--- config.mk ---
export PLATFORM = asap7
export DESIGN_NAME = bdt_tree_scheduler
export DESIGN_NICKNAME = d
export VERILOG_FILES = /design/src/rtl/bdt_tree_scheduler.sv
export SDC_FILE = /design/constraint.sdc
export NUM_CORES = 1
export LEC_CHECK = 0
export ABC_AREA = 1
export BUFFER_PORTS_ARGS = -buffer_cell BUFx3_ASAP7_75t_R
export CAP_MARGIN = 20
export CORE_MARGIN = 1.5
export CORE_UTILIZATION = 47
export CORNER = TC
export CTS_BUF_LIST = BUFx4_ASAP7_75t_R BUFx8_ASAP7_75t_R BUFx16f_ASAP7_75t_R
export CTS_CLUSTER_SIZE = 14
export DETAILED_ROUTE_END_ITERATION = 6
export PLACE_DENSITY = 0.7
export RECOVER_POWER = 100
export SYNTH_ARGS = -nofsm -noshare
export SYNTH_HDL_FRONTEND = slang
export SYNTH_SLANG_ARGS = --single-unit
--- constraint.sdc ---
# times in ps, capacitances in fF
create_clock -name clock -period 470 [get_ports clock]
set_input_delay 70.5 -clock clock [delete_from_list [all_inputs] [get_ports clock]]
set_output_delay 70.5 -clock clock [all_outputs]
set_load 1 [all_outputs]
--- src/rtl/bdt_tree_scheduler.sv ---
// Time-multiplexes one shared decision_function evaluator across NUM_TREES trees and
// accumulates the per-tree scores with saturation into a valid/ready ensemble output.
//
// state | meaning
// IDLE  | waiting for a sample, in_ready high
// ISSUE | tree_start held for tree idx until tree_ready
// WAIT  | start accepted, waiting for tree_done or the wait timeout
// DONE  | out_valid held with the ensemble sum until out_ready
module bdt_tree_scheduler #(
    parameter int NUM_TREES = 8,
    parameter int SCORE_W   = 18,
    parameter int ACC_W     = 24,
    parameter int TIMEOUT   = 1023,
    parameter int ID_W      = (NUM_TREES > 1) ? $clog2(NUM_TREES) : 1
) (
    input  logic                      clock,
    input  logic                      reset,
    input  logic                      in_valid,
    output logic                      in_ready,
    output logic                      tree_start,
    output logic [ID_W-1:0]           tree_id,
    input  logic                      tree_ready,
    input  logic                      tree_done,
    input  logic signed [SCORE_W-1:0] tree_score,
    output logic                      out_valid,
    input  logic                      out_ready,
    output logic signed [ACC_W-1:0]   out_score,
    output logic                      busy,
    output logic                      err_timeout
);
    localparam int TMO_W = (TIMEOUT > 1) ? $clog2(TIMEOUT) : 1;
    localparam logic [TMO_W-1:0] TMO_LOAD = TMO_W'((TIMEOUT > 0) ? TIMEOUT - 1 : 0);
    localparam logic [ID_W-1:0] LAST_ID = ID_W'(NUM_TREES - 1);

    typedef enum logic [1:0] {IDLE, ISSUE, WAIT, DONE} state_t;

    state_t                  state;
    logic [ID_W-1:0]         idx;
    logic signed [ACC_W-1:0] acc;
    logic [TMO_W-1:0]        wait_cnt;
    logic                    tmo_hit;
    logic                    step;

    // One extra bit of headroom makes overflow visible as a sign disagreement.
    function automatic logic signed [ACC_W-1:0] sat_add(
        input logic signed [ACC_W-1:0]   a,
        input logic signed [SCORE_W-1:0] s
    );
        logic signed [ACC_W:0] sum;
        sum = {a[ACC_W-1], a} + {{(ACC_W + 1 - SCORE_W){s[SCORE_W-1]}}, s};
        if (sum[ACC_W] != sum[ACC_W-1]) begin
            return sum[ACC_W] ? {1'b1, {(ACC_W-1){1'b0}}} : {1'b0, {(ACC_W-1){1'b1}}};
        end
        return sum[ACC_W-1:0];
    endfunction

    // wait_cnt counts down from TIMEOUT-1, so terminal count lands on the T-th WAIT cycle.
    assign tmo_hit   = (TIMEOUT != 0) && (wait_cnt == '0);
    assign step      = ((state == WAIT) && (tree_done || tmo_hit)) ||
                       ((state == ISSUE) && tree_ready && tree_done);
    assign tree_id   = idx;
    assign out_score = acc;

    always_ff @(posedge clock) begin
        if (reset) begin
            state       <= IDLE;
            idx         <= '0;
            acc         <= '0;
            wait_cnt    <= '0;
            in_ready    <= 1'b1;
            tree_start  <= 1'b0;
            out_valid   <= 1'b0;
            busy        <= 1'b0;
            err_timeout <= 1'b0;
        end else begin
            case (state)
                IDLE: begin
                    if (in_valid) begin
                        acc        <= '0;
                        idx        <= '0;
                        state      <= ISSUE;
                        in_ready   <= 1'b0;
                        tree_start <= 1'b1;
                        busy       <= 1'b1;
                    end
                end
                ISSUE, WAIT: begin
                    if (step) begin
                        if (tree_done) begin
                            acc <= sat_add(acc, tree_score);
                        end else begin
                            err_timeout <= 1'b1;
                        end
                        if (idx == LAST_ID) begin
                            state      <= DONE;
                            tree_start <= 1'b0;
                            out_valid  <= 1'b1;
                        end else begin
                            idx        <= idx + 1'b1;
                            state      <= ISSUE;
                            tree_start <= 1'b1;
                        end
                    end else if ((state == ISSUE) && tree_ready) begin
                        state      <= WAIT;
                        tree_start <= 1'b0;
                        wait_cnt   <= TMO_LOAD;
                    end else if (state == WAIT) begin
                        wait_cnt <= wait_cnt - 1'b1;
                    end
                end
                DONE: begin
                    if (out_ready) begin
                        state     <= IDLE;
                        out_valid <= 1'b0;
                        busy      <= 1'b0;
                        in_ready  <= 1'b1;
                    end
                end
                default: state <= IDLE;
            endcase
        end
    end
endmodule

==> qor.yml, run 1 <==
hp-class: "input pin to flip-flop"
power_switching_w: 0.000233
comb_power_share_pct: 56.9
tritoncts: "done"
cts_sinks: 44
status: "complete, no violations"
relSlewSlack_pct: 52.1
critPathLaunchType: "flip-flop"
finClkSkew_ps: 4.02
min_period_over_period_pct: 98.5
grt-ovfl-total: 0
syn_to_final_growth_pct: 18.9
start_util_pct: 48.1
netlist_area_um2: 60.1
grt_max_degree: 37
pwr-share-seq_pct: 29.9
first_pass_iters: 3
fmax_ghz: 2.16
drt_iter0_markers: 83
hold_slack_ps: 38.0
r2r_slack_ps: 7
dp_hpwl_um: 1020
multi_input_area_um2: 40.8
track_usage_pct: 7.51
ir_worst_vdd_v: 0.00294
dieArea_um2: 205
die_h_um: 14.3
path_clk_slew_ps: 29
p_clk_share_pct: 13.1
seq_area_um2: 12.8
core_um2: 125
ys_warn_count: 1
fp.dieW_um: 14.3
mostFrequentLayoutCells: "INVx1 (91), BUFx3 (82), AO21x1 (70)"
layout.nets: 677
ioPinCount: 56
nFillCells: 725
power.leakage_nw: 68.9
synth-main-ff-cell: "DFFHQNx1"
p_sw_share_pct: 43.9
rsz0062_at_grt: "yes"
synth_fp_nets: 570
internal_power_w: 0.000297
setup_viol: 0
cp_cell_sequence: "INVx2, NOR2x1, NOR2x1, NAND2x1, INVx2, NAND3x1, AOI21x1, OAI21x1, AOI21x1, AO21x1, FAx1, AND2x2, NOR2x2, BUFx6f, OA21x2, OAI21x1, AOI21x1"
setup_tns_ps: 0
numCtsBuffers: 5
ff2ff_path_depth: 17
ys_ff_latch: 44
r2r-start: "out_score[3]"
netlist_instances: 544
postRouteAntennaNets: 0
ys_seq_area_share_pct: 21.4
drv_cap: 0
async_reset_ff_share_pct: 0
routedWlPerCell_um: 1.70
root_buffer: "BUFx4"
grt_pass1_vias: 4567
cp_slowest_stage_delay_ps: 69
critPathCapture: "out_score[16]"
finalHoldViolations: 0
final_cell_area_um2: 71.4
syn_avg_cell_area_um2: 0.110
cts.path.max_buffers: 2
cp-startpoint: "out_score[3]"
crit_type: "flip-flop to flip-flop"
portBuffers: 55
vias_per_cell: 6.35
final_common_cell: "INVx1"
m4_usage_pct: 1.79
drc: 0
crit_path_max_fanout: 7
cts.htree.levels: 2
grt.busiest_layer: "M3"
critPathRequiredTime_ps: 514
worstMarginPinSlew_ps: 153
finalCriticalPeriod_ps: 463
r2r_end: "out_score[16]"
use_m3_pct: 16.8
postPlaceCellArea_um2: 70.3
pre_cts_slack_ps: -22.0
synth_cell_types: 30
end_kind: "flip-flop"
finalWirelength_um: 1250
vias: 4658
num_antenna_cells: 0
std_cell_rows: 41
final_core_util_pct: 57.2
gp_congestion: 0.550
layout-drive-gt1-share_pct: 34.8
ctsHoldBuffers: 0
arrival_ps: 507
worst_slack_ps: 7.13
grt_use_m2_pct: 16.0
crit_path_top_delay_cell: "DFFHQNx1"
cellPowerDensity_nw_per_um2: 7430
grt_pass1_wl_um: 2090
drv_slew: 0
worstSkewPairLatency_ps: 59
cpMostUsedCell: "AOI21x1"
==> sequential cells by signal (all words and copies together), names as in the netlist <==
signal	count
state	2
in_ready	1
tree_id	3
tree_start	1
out_score	24
wait_cnt	10
err_timeout	1
out_valid	1
busy	1
==> critical path: cells and delay by family (launching register included) <==
family / cells / cell delay, ps
adder cells (fa/ha/maj): 1 / 65
flip-flops: 1 / 69
buffers and inverters: 3 / 48
AO/OA/AOI/OAI: 7 / 128
AND/OR/NAND/NOR: 6 / 135
==> what timing repair did <==
item                                    CTS  global route
setup buffers                             1             7
pin swaps                                 1            21
resized for setup                         1             6
endpoints found under the setup margin   12            23
==> kinds of logic after synthesis <==
| logic type | after synthesis | share of synthesized area, % |
|---|---|---|
| compound gates | 193 | 33.8 |
| xor+xnor | 34 | 9.10 |
| simple gates | 154 | 24.0 |
| flops | 44 | 21.4 |
| buf+inv | 115 | 10.7 |
| fa+ha+maj | 4 | 1.12 |
==> synth_stat cells, drive strengths merged, types with 3 or more instances <==
master  instances  share of area, %
XNOR2          20               5.4
AO21           70                10
NAND3           7               2.1
NOR2           35               5.2
BUF            19               3.7
AND2           37               5.4
OAI21          37               7.2
OR3             3              0.44
INV            96               7.0
AND3           13               2.1
XOR2           14               3.7
OA21           17               2.9
AOI21          65                13
NAND2          57               8.3
DFFHQN         44                21
==> routing by layer <==
| metal | routed length, um | up-vias | share of wire, % |
|---|---|---|---|
| M7 | 0 | - | 0 |
| M6 | 0 | 0 | 0 |
| M5 | 24 | 0 | 1.9 |
| M4 | 79 | 40 | 6.3 |
| M3 | 663 | 185 | 53 |
| M2 | 480 | 2485 | 38 |
| M1 | - | 1948 | - |
==> through the flow <==
stage	total power [W]	std cells
after floorplan	0.000424	544
after global placement	0.000466	718
after detailed placement	0.000470	718
after CTS	0.000537	727
after global routing	0.000552	734
final	0.000530	734
==> power groups by stage <==
stage               registers, W  logic (W)  clock network [W]
detailed placement      0.000164   0.000306                  0
finish                  0.000159   0.000302          0.0000696
global placement        0.000164   0.000302                  0
floorplan               0.000162   0.000262                  0
CTS                     0.000159   0.000307          0.0000708
global route            0.000160   0.000318          0.0000733
==> area by class of cell <==
cell class                      instances  share of cell area [%]
Clock buffer                            6                   0.960
Tap cell                               82                    3.35
Multi-Input combinational cell        385                    57.1
Clock inverter                          2                   0.245
Sequential cell                        44                    18.0
Inverter                               96                    6.02
Timing Repair Buffer                  119                    14.3
==> worst min-delay path by stage <==
| stage | cells past startpoint | startpoint | slack, ps | endpoint |
|---|---|---|---|---|
| detailed placement | 2 | wait_cnt[9] | 67 | wait_cnt[9] |
| floorplan | 1 | state[1] | 63 | state[1] |
| global placement | 2 | wait_cnt[9] | 66 | wait_cnt[9] |
| finish | 3 | out_ready | 38 | busy |
| global route | 3 | out_ready | 35 | busy |
| CTS | 3 | out_ready | 36 | busy |
(Power assumes the default switching activity.)
==> inputs of run 2 (changes only) <==
==> constraint.sdc (replaced) <==
# times in ps, capacitances in fF
create_clock -name clock -period 470 [get_ports clock]
set_input_delay 117.5 -clock clock [delete_from_list [all_inputs] [get_ports clock]]
set_output_delay 117.5 -clock clock [all_outputs]
set_load 1 [all_outputs]
==> run 2 against run 1 <==
Compared with the run above:
- the run now ends with negative setup slack unresolved
- via count rose by 2.5%
- critical path depth did not move
- global-route usage barely moved
- critical path type unchanged
==> qor.yml, run 2 (synthesis results as in run 1) <==
status: "finished with violations"
violations: "negative setup slack"
fmax_ghz: 2.11  # -2.2%
drv_cap: 0  # unchanged
critPathCapture: "out_score[16]"
power.leakage_nw: 71.7  # +4.1%
finClkSkew_ps: 5.20  # +1.18 ps
cts_sinks: 44  # unchanged
vias: 4775  # +2.5%
final_common_cell: "BUFx3"
multi_input_area_um2: 41.1  # +0.75%
end_kind: "flip-flop"
layout.nets: 696  # +2.8%
drc: 0  # unchanged
crit_type: "flip-flop to flip-flop"
cts.htree.levels: 2  # unchanged
dp_hpwl_um: 1020  # +0.66%
min_period_over_period_pct: 101  # +2.2 points
grt_max_degree: 26  # -30%
final_cell_area_um2: 73.5  # +2.9%
ir_worst_vdd_v: 0.00341  # +16%
arrival_ps: 519  # +11 ps
root_buffer: "BUFx4"
dieArea_um2: 205  # unchanged
path_clk_slew_ps: 30  # +2 ps
start_util_pct: 48.1  # unchanged
drv_slew: 0  # unchanged
finalWirelength_um: 1270  # +1.8%
first_pass_iters: 4  # +1
ioPinCount: 56  # unchanged
postRouteAntennaNets: 0  # unchanged
syn_to_final_growth_pct: 22.3
cellPowerDensity_nw_per_um2: 7330  # -1.3%
ff2ff_path_depth: 17  # unchanged
finalHoldViolations: 0  # unchanged
final_cells: 753  # +2.6%
dp.cells: 733  # +2.1%
seq_area_um2: 12.8  # unchanged
finalCriticalPeriod_ps: 473  # +10.2 ps
std_cell_rows: 41  # unchanged
routedWlPerCell_um: 1.69  # -0.80%
worstMarginPinSlew_ps: 113  # -40.4 ps
cts.path.max_buffers: 2  # unchanged
r2r_slack_ps: -3  # -10 ps
mostFrequentLayoutCells: "BUFx3 (103), INVx1 (87), AO21x1 (70)"
drt_iter0_markers: 64  # -23%
worst_slack_ps: -3.05  # -10.2 ps
nFillCells: 743  # +2.5%
grt_pass1_wl_um: 2050  # -2.1%
grt-ovfl-total: 0  # unchanged
postPlaceCellArea_um2: 71.6  # +1.9%
die_h_um: 14.3  # unchanged
fp.dieW_um: 14.3  # unchanged
portBuffers: 55  # unchanged
track_usage_pct: 7.48  # -0.029 points
layout-drive-gt1-share_pct: 37.6  # +2.7 points
grt_pass1_vias: 4529  # -0.83%
worstSkewPairLatency_ps: 61  # +2 ps
setup_viol: 4  # +4
r2r-start: "out_score[3]"
core_um2: 125  # unchanged
num_antenna_cells: 0  # unchanged
vias_per_cell: 6.34  # about the same
crit_path_max_fanout: 4  # -3
largest_reg_flops: 24  # unchanged
tritoncts: "done"
ctsHoldBuffers: 0  # unchanged
hp-class: "flip-flop to flip-flop"
critPathRequiredTime_ps: 515  # about the same
pre_cts_slack_ps: -74.0  # -51.9 ps
relSlewSlack_pct: 64.7  # +13 points
setup_tns_ps: -6.98  # -6.98 ps
cp-startpoint: "out_score[3]"
r2r_end: "out_score[16]"
numCtsBuffers: 5  # unchanged
gp_congestion: 0.570  # +3.6%
rsz0062_at_grt: "yes"
critPathLaunchType: "flip-flop"
hold_slack_ps: 65.7  # +27.8 ps
[run 2: cell types whose count changed in the layout (fill, tap and decap cells not counted), moves of 2 or more]
cell    change
INVx2       +4
BUFx6f      -2
BUFx2       -2
BUFx3      +21
INVx1       -4
[run 2: worst min-delay path by stage]
stage                            from     endpoint  cells after the start
after global routing         in_ready     in_ready                      2
after CTS                    in_ready     in_ready                      2
after detailed placement  wait_cnt[9]  wait_cnt[9]                      2
final                        in_ready     in_ready                      2
after global placement           busy         busy                      2
after floorplan              state[1]     state[1]                      1
[run 2: final cells by class]
class,instances,area share (%)
Multi-Input combinational cell,385,55.9
Inverter,96,5.93
Clock inverter,3,0.377
Clock buffer,5,0.695
Tap cell,82,3.25
Sequential cell,44,17.5
Timing Repair Buffer,138,16.3
[run 2: worst max-delay path, stage by stage (launching register included)]
cell	delay, ps
DFFHQNx1	68
INVx2	13
NOR2x1	17
NOR2x1	17
NAND2x1	23
INVx2	16
NAND3x2	21
AOI21x1	17
OAI21x1	20
AOI21x1	12
AO21x1	26
FAx1	66
AND2x2	43
NOR2x2	21
BUFx3	25
OA21x2	23
OAI21x1	10
AOI21x1	15
[run 2: routing by layer]
| layer | routed length [um] | vias up | GRT usage (%) |
|---|---|---|---|
| M6 | 0 | 0 | 0 |
| M5 | 39 | 0 | 2.03 |
| M7 | 0 | - | 0 |
| M1 | - | 1985 | - |
| M4 | 86 | 37 | 2.13 |
| M3 | 664 | 184 | 16.5 |
| M2 | 479 | 2569 | 15.4 |
[run 2: per-stage QoR]
step                utilization (%)  total power [W]
detailed placement             57.3         0.000474
finish                         58.8         0.000539
global placement               57.3         0.000469
floorplan                         -         0.000426
global route                   58.8         0.000561
CTS                            58.1         0.000538
[run 2: repair_timing]
| action | CTS | global route |
|---|---|---|
| gates cloned | 0 | 2 |
| setup buffers | 2 | 8 |
| gates resized for setup | 1 | 4 |
| pin swaps | 2 | 15 |
| setup endpoints to repair | 9 | 23 |
[run 2: report_power, final]
part | internal, W | leakage (nW) | switching [W]
Sequential | 0.000141 | 9.71 | 0.0000178
Combinational | 0.000137 | 61.1 | 0.000178
Clock | 0.0000230 | 0.929 | 0.0000420
==> inputs of run 3 (changes only) <==
- CORE_ASPECT_RATIO: unset -> 0.8
==> run 3 against run 2 <==
Compared with the run above:
- the flow still finishes with violations (negative setup slack)
- design area fell by 0.69%
- sequential cell count is the same
- maximum frequency decreased by 0.73%
- clock power up 13%
- critical endpoint is now out_score[3]
==> qor.yml, run 3 (synthesis results as in run 1) <==
hp-class: "flip-flop to flip-flop"
m2_length_um: 487  # +1.7%
path_clk_slew_ps: 26  # -4 ps
relSlewSlack_pct: 63.2  # -1.5 points
route.m4.wl_um: 95  # +10%
final_common_cell: "BUFx3"
dp_hpwl_um: 1000  # -1.8%
routedWlPerCell_um: 1.69  # +0.18%
track_usage_pct: 7.52  # +0.037 points
arrival_ps: 521  # +3 ps
num_antenna_cells: 0  # unchanged
cts_sinks: 44  # unchanged
die_h_um: 13.1  # -8.3%
cp_slowest_stage_delay_ps: 68  # about the same
syn_to_final_growth_pct: 21.4
ioPinCount: 56  # unchanged
critPathRequiredTime_ps: 515  # about the same
grt-ovfl-total: 0  # unchanged
status: "finished with violations"
ff2ff_path_depth: 16  # -1
dr_wl_m3_um: 640  # -3.6%
drv_cap: 0  # unchanged
worstHoldPathCells: 2  # unchanged
start_util_pct: 47.8  # -0.29 points
vias: 4758  # -0.36%
worstMarginPinSlew_ps: 118  # +4.86 ps
gp_congestion: 0.565  # -0.98%
portBuffers: 55  # unchanged
fp.dieW_um: 15.6  # +9.3%
r2r-start: "out_score[14]"
rsz0062_at_grt: "yes"
worstHoldEndpoint: "in_ready"
ir_worst_vdd_v: 0.00220  # -36%
layout.nets: 693  # -0.43%
dieArea_um2: 205  # +0.21%
core_um2: 126  # +0.61%
largest_reg_flops: 24  # unchanged
crit_type: "input pin to flip-flop"
layout-drive-gt1-share_pct: 37.0  # -0.52 points
setup_tns_ps: -45.1  # -38.1 ps
drc: 0  # unchanged
mostFrequentLayoutCells: "BUFx3 (101), INVx1 (87), AO21x1 (70)"
first_pass_iters: 4  # unchanged
crit_path_max_fanout: 6  # +2
grt_pass1_wl_um: 2110  # +2.8%
grt_pass1_vias: 4640  # +2.5%
drt_iter0_markers: 89  # +39%
vias_per_cell: 6.42  # +1.3%
cpMostUsedCell: "AOI21x1"
final_cells: 741  # -1.6%
critPathLaunchType: "input pin"
tritoncts: "done"
r2r_end: "out_score[3]"
finalCriticalPeriod_ps: 477  # +3.45 ps
std_cell_rows: 37  # -9.8%
violations: "negative setup slack"
cellPowerDensity_nw_per_um2: 7490  # +2.1%
crit_path_top_delay_cell: "FAx1"
finalHoldViolations: 0  # unchanged
power.leakage_nw: 71.5  # -0.31%
worstSkewPairLatency_ps: 59  # -2 ps
postRouteAntennaNets: 0  # unchanged
min_from: "in_ready"
drv_slew: 0  # unchanged
min_period_over_period_pct: 101  # +0.73 points
cts.htree.levels: 2  # unchanged
root_buffer: "BUFx4"
ctsHoldBuffers: 0  # unchanged
dp.cells: 725  # -1.1%
worst_slack_ps: -6.50  # -3.45 ps
grt_max_degree: 25  # -3.8%
end_kind: "flip-flop"
numCtsBuffers: 5  # unchanged
fmax_ghz: 2.10  # -0.73%
finalWirelength_um: 1250  # -1.4%
r2r_slack_ps: -3  # about the same
pre_cts_slack_ps: -77.1  # -3.17 ps
setup_viol: 10  # +6
finClkSkew_ps: 4.18  # -1.02 ps
totalPowerFinal_w: 0.000546  # +1.4%
cp_cell_sequence: "BUFx3, INVx2, NOR2x1, INVx1, OAI21x1, NAND3x1, AOI21x1, OAI21x1, AOI21x1, AO21x1, FAx1, AND2x2, NOR2x2, BUFx6f, AO21x1, NAND2x1, AOI21x1"
hold_slack_ps: 65.9  # +0.195 ps
cts.path.max_buffers: 2  # unchanged
==> run 3: changes by cell type in the layout (fill, tap and decap cells not counted), moves of 2 or more <==
cell    before  now
BUFx2       30   28
BUFx3      103  101
INVx5        2    0
BUFx6f       3    6
==> run 3: worst max path at each step <==
stage / start / endpoint / slack (ps) / cells after the start
2_1_floorplan: tree_score[8] / out_score[16] / -42 / 16
3_5_place_dp: tree_score[4] / out_score[22] / -77 / 16
5_1_grt: out_score[3] / out_score[4] / -22 / 17
6_report: tree_score[2] / out_score[3] / -7 / 17
4_1_cts: tree_score[2] / out_score[6] / 0.9 / 17
3_3_place_gp: tree_score[14] / out_score[17] / -67 / 17
==> run 3: per-layer routing <==
| layer | vias to the layer above | GRT usage (%) | part of all wire [%] |
|---|---|---|---|
| M6 | 0 | 0 | 0 |
| M4 | 42 | 1.91 | 7.6 |
| M5 | 0 | 1.45 | 2.2 |
| M7 | - | 0 | 0 |
| M3 | 216 | 16.1 | 51 |
| M1 | 1980 | - | - |
| M2 | 2520 | 16.7 | 39 |
==> run 3: stage by stage <==
stage          utilization (%)  area, um2
6_report                  58.0       73.0
5_1_grt                   58.0       73.0
4_1_cts                   57.7       72.5
3_5_place_dp              56.8       71.4
3_3_place_gp              56.8       71.4
2_1_floorplan                -       60.5
==> run 3: area by class of cell <==
class,instances,area [um2]
clock buffer,6,0.831
timing repair buffer,135,11.8
clock inverter,1,0.0583
sequential,44,12.8
multi-input combinational,385,41.0
fill,712,52.7
inverter,96,4.36
tap,74,2.16
==> run 3: power breakdown <==
group          switching, W  leakage, nW  internal, W
clock             0.0000390         1.16    0.0000343
sequential        0.0000177         9.71     0.000141
combinational      0.000177         60.6     0.000137
total              0.000233         71.5     0.000313
==> run 3: critical path, delay by kind of cell <==
family	cells	cell delay [ps]
AO/OA/AOI/OAI	7	140
AND/OR/NAND/NOR	5	117
buffers and inverters	4	74
adder cells (fa/ha/maj)	1	68
==> run 3: repair_timing <==
action                     in CTS  in global routing
hold endpoints to repair        0                  0
pin swaps                       1                 10
setup buffers                   1                  8
gates resized for setup         4                  3
setup endpoints to repair      12                 23
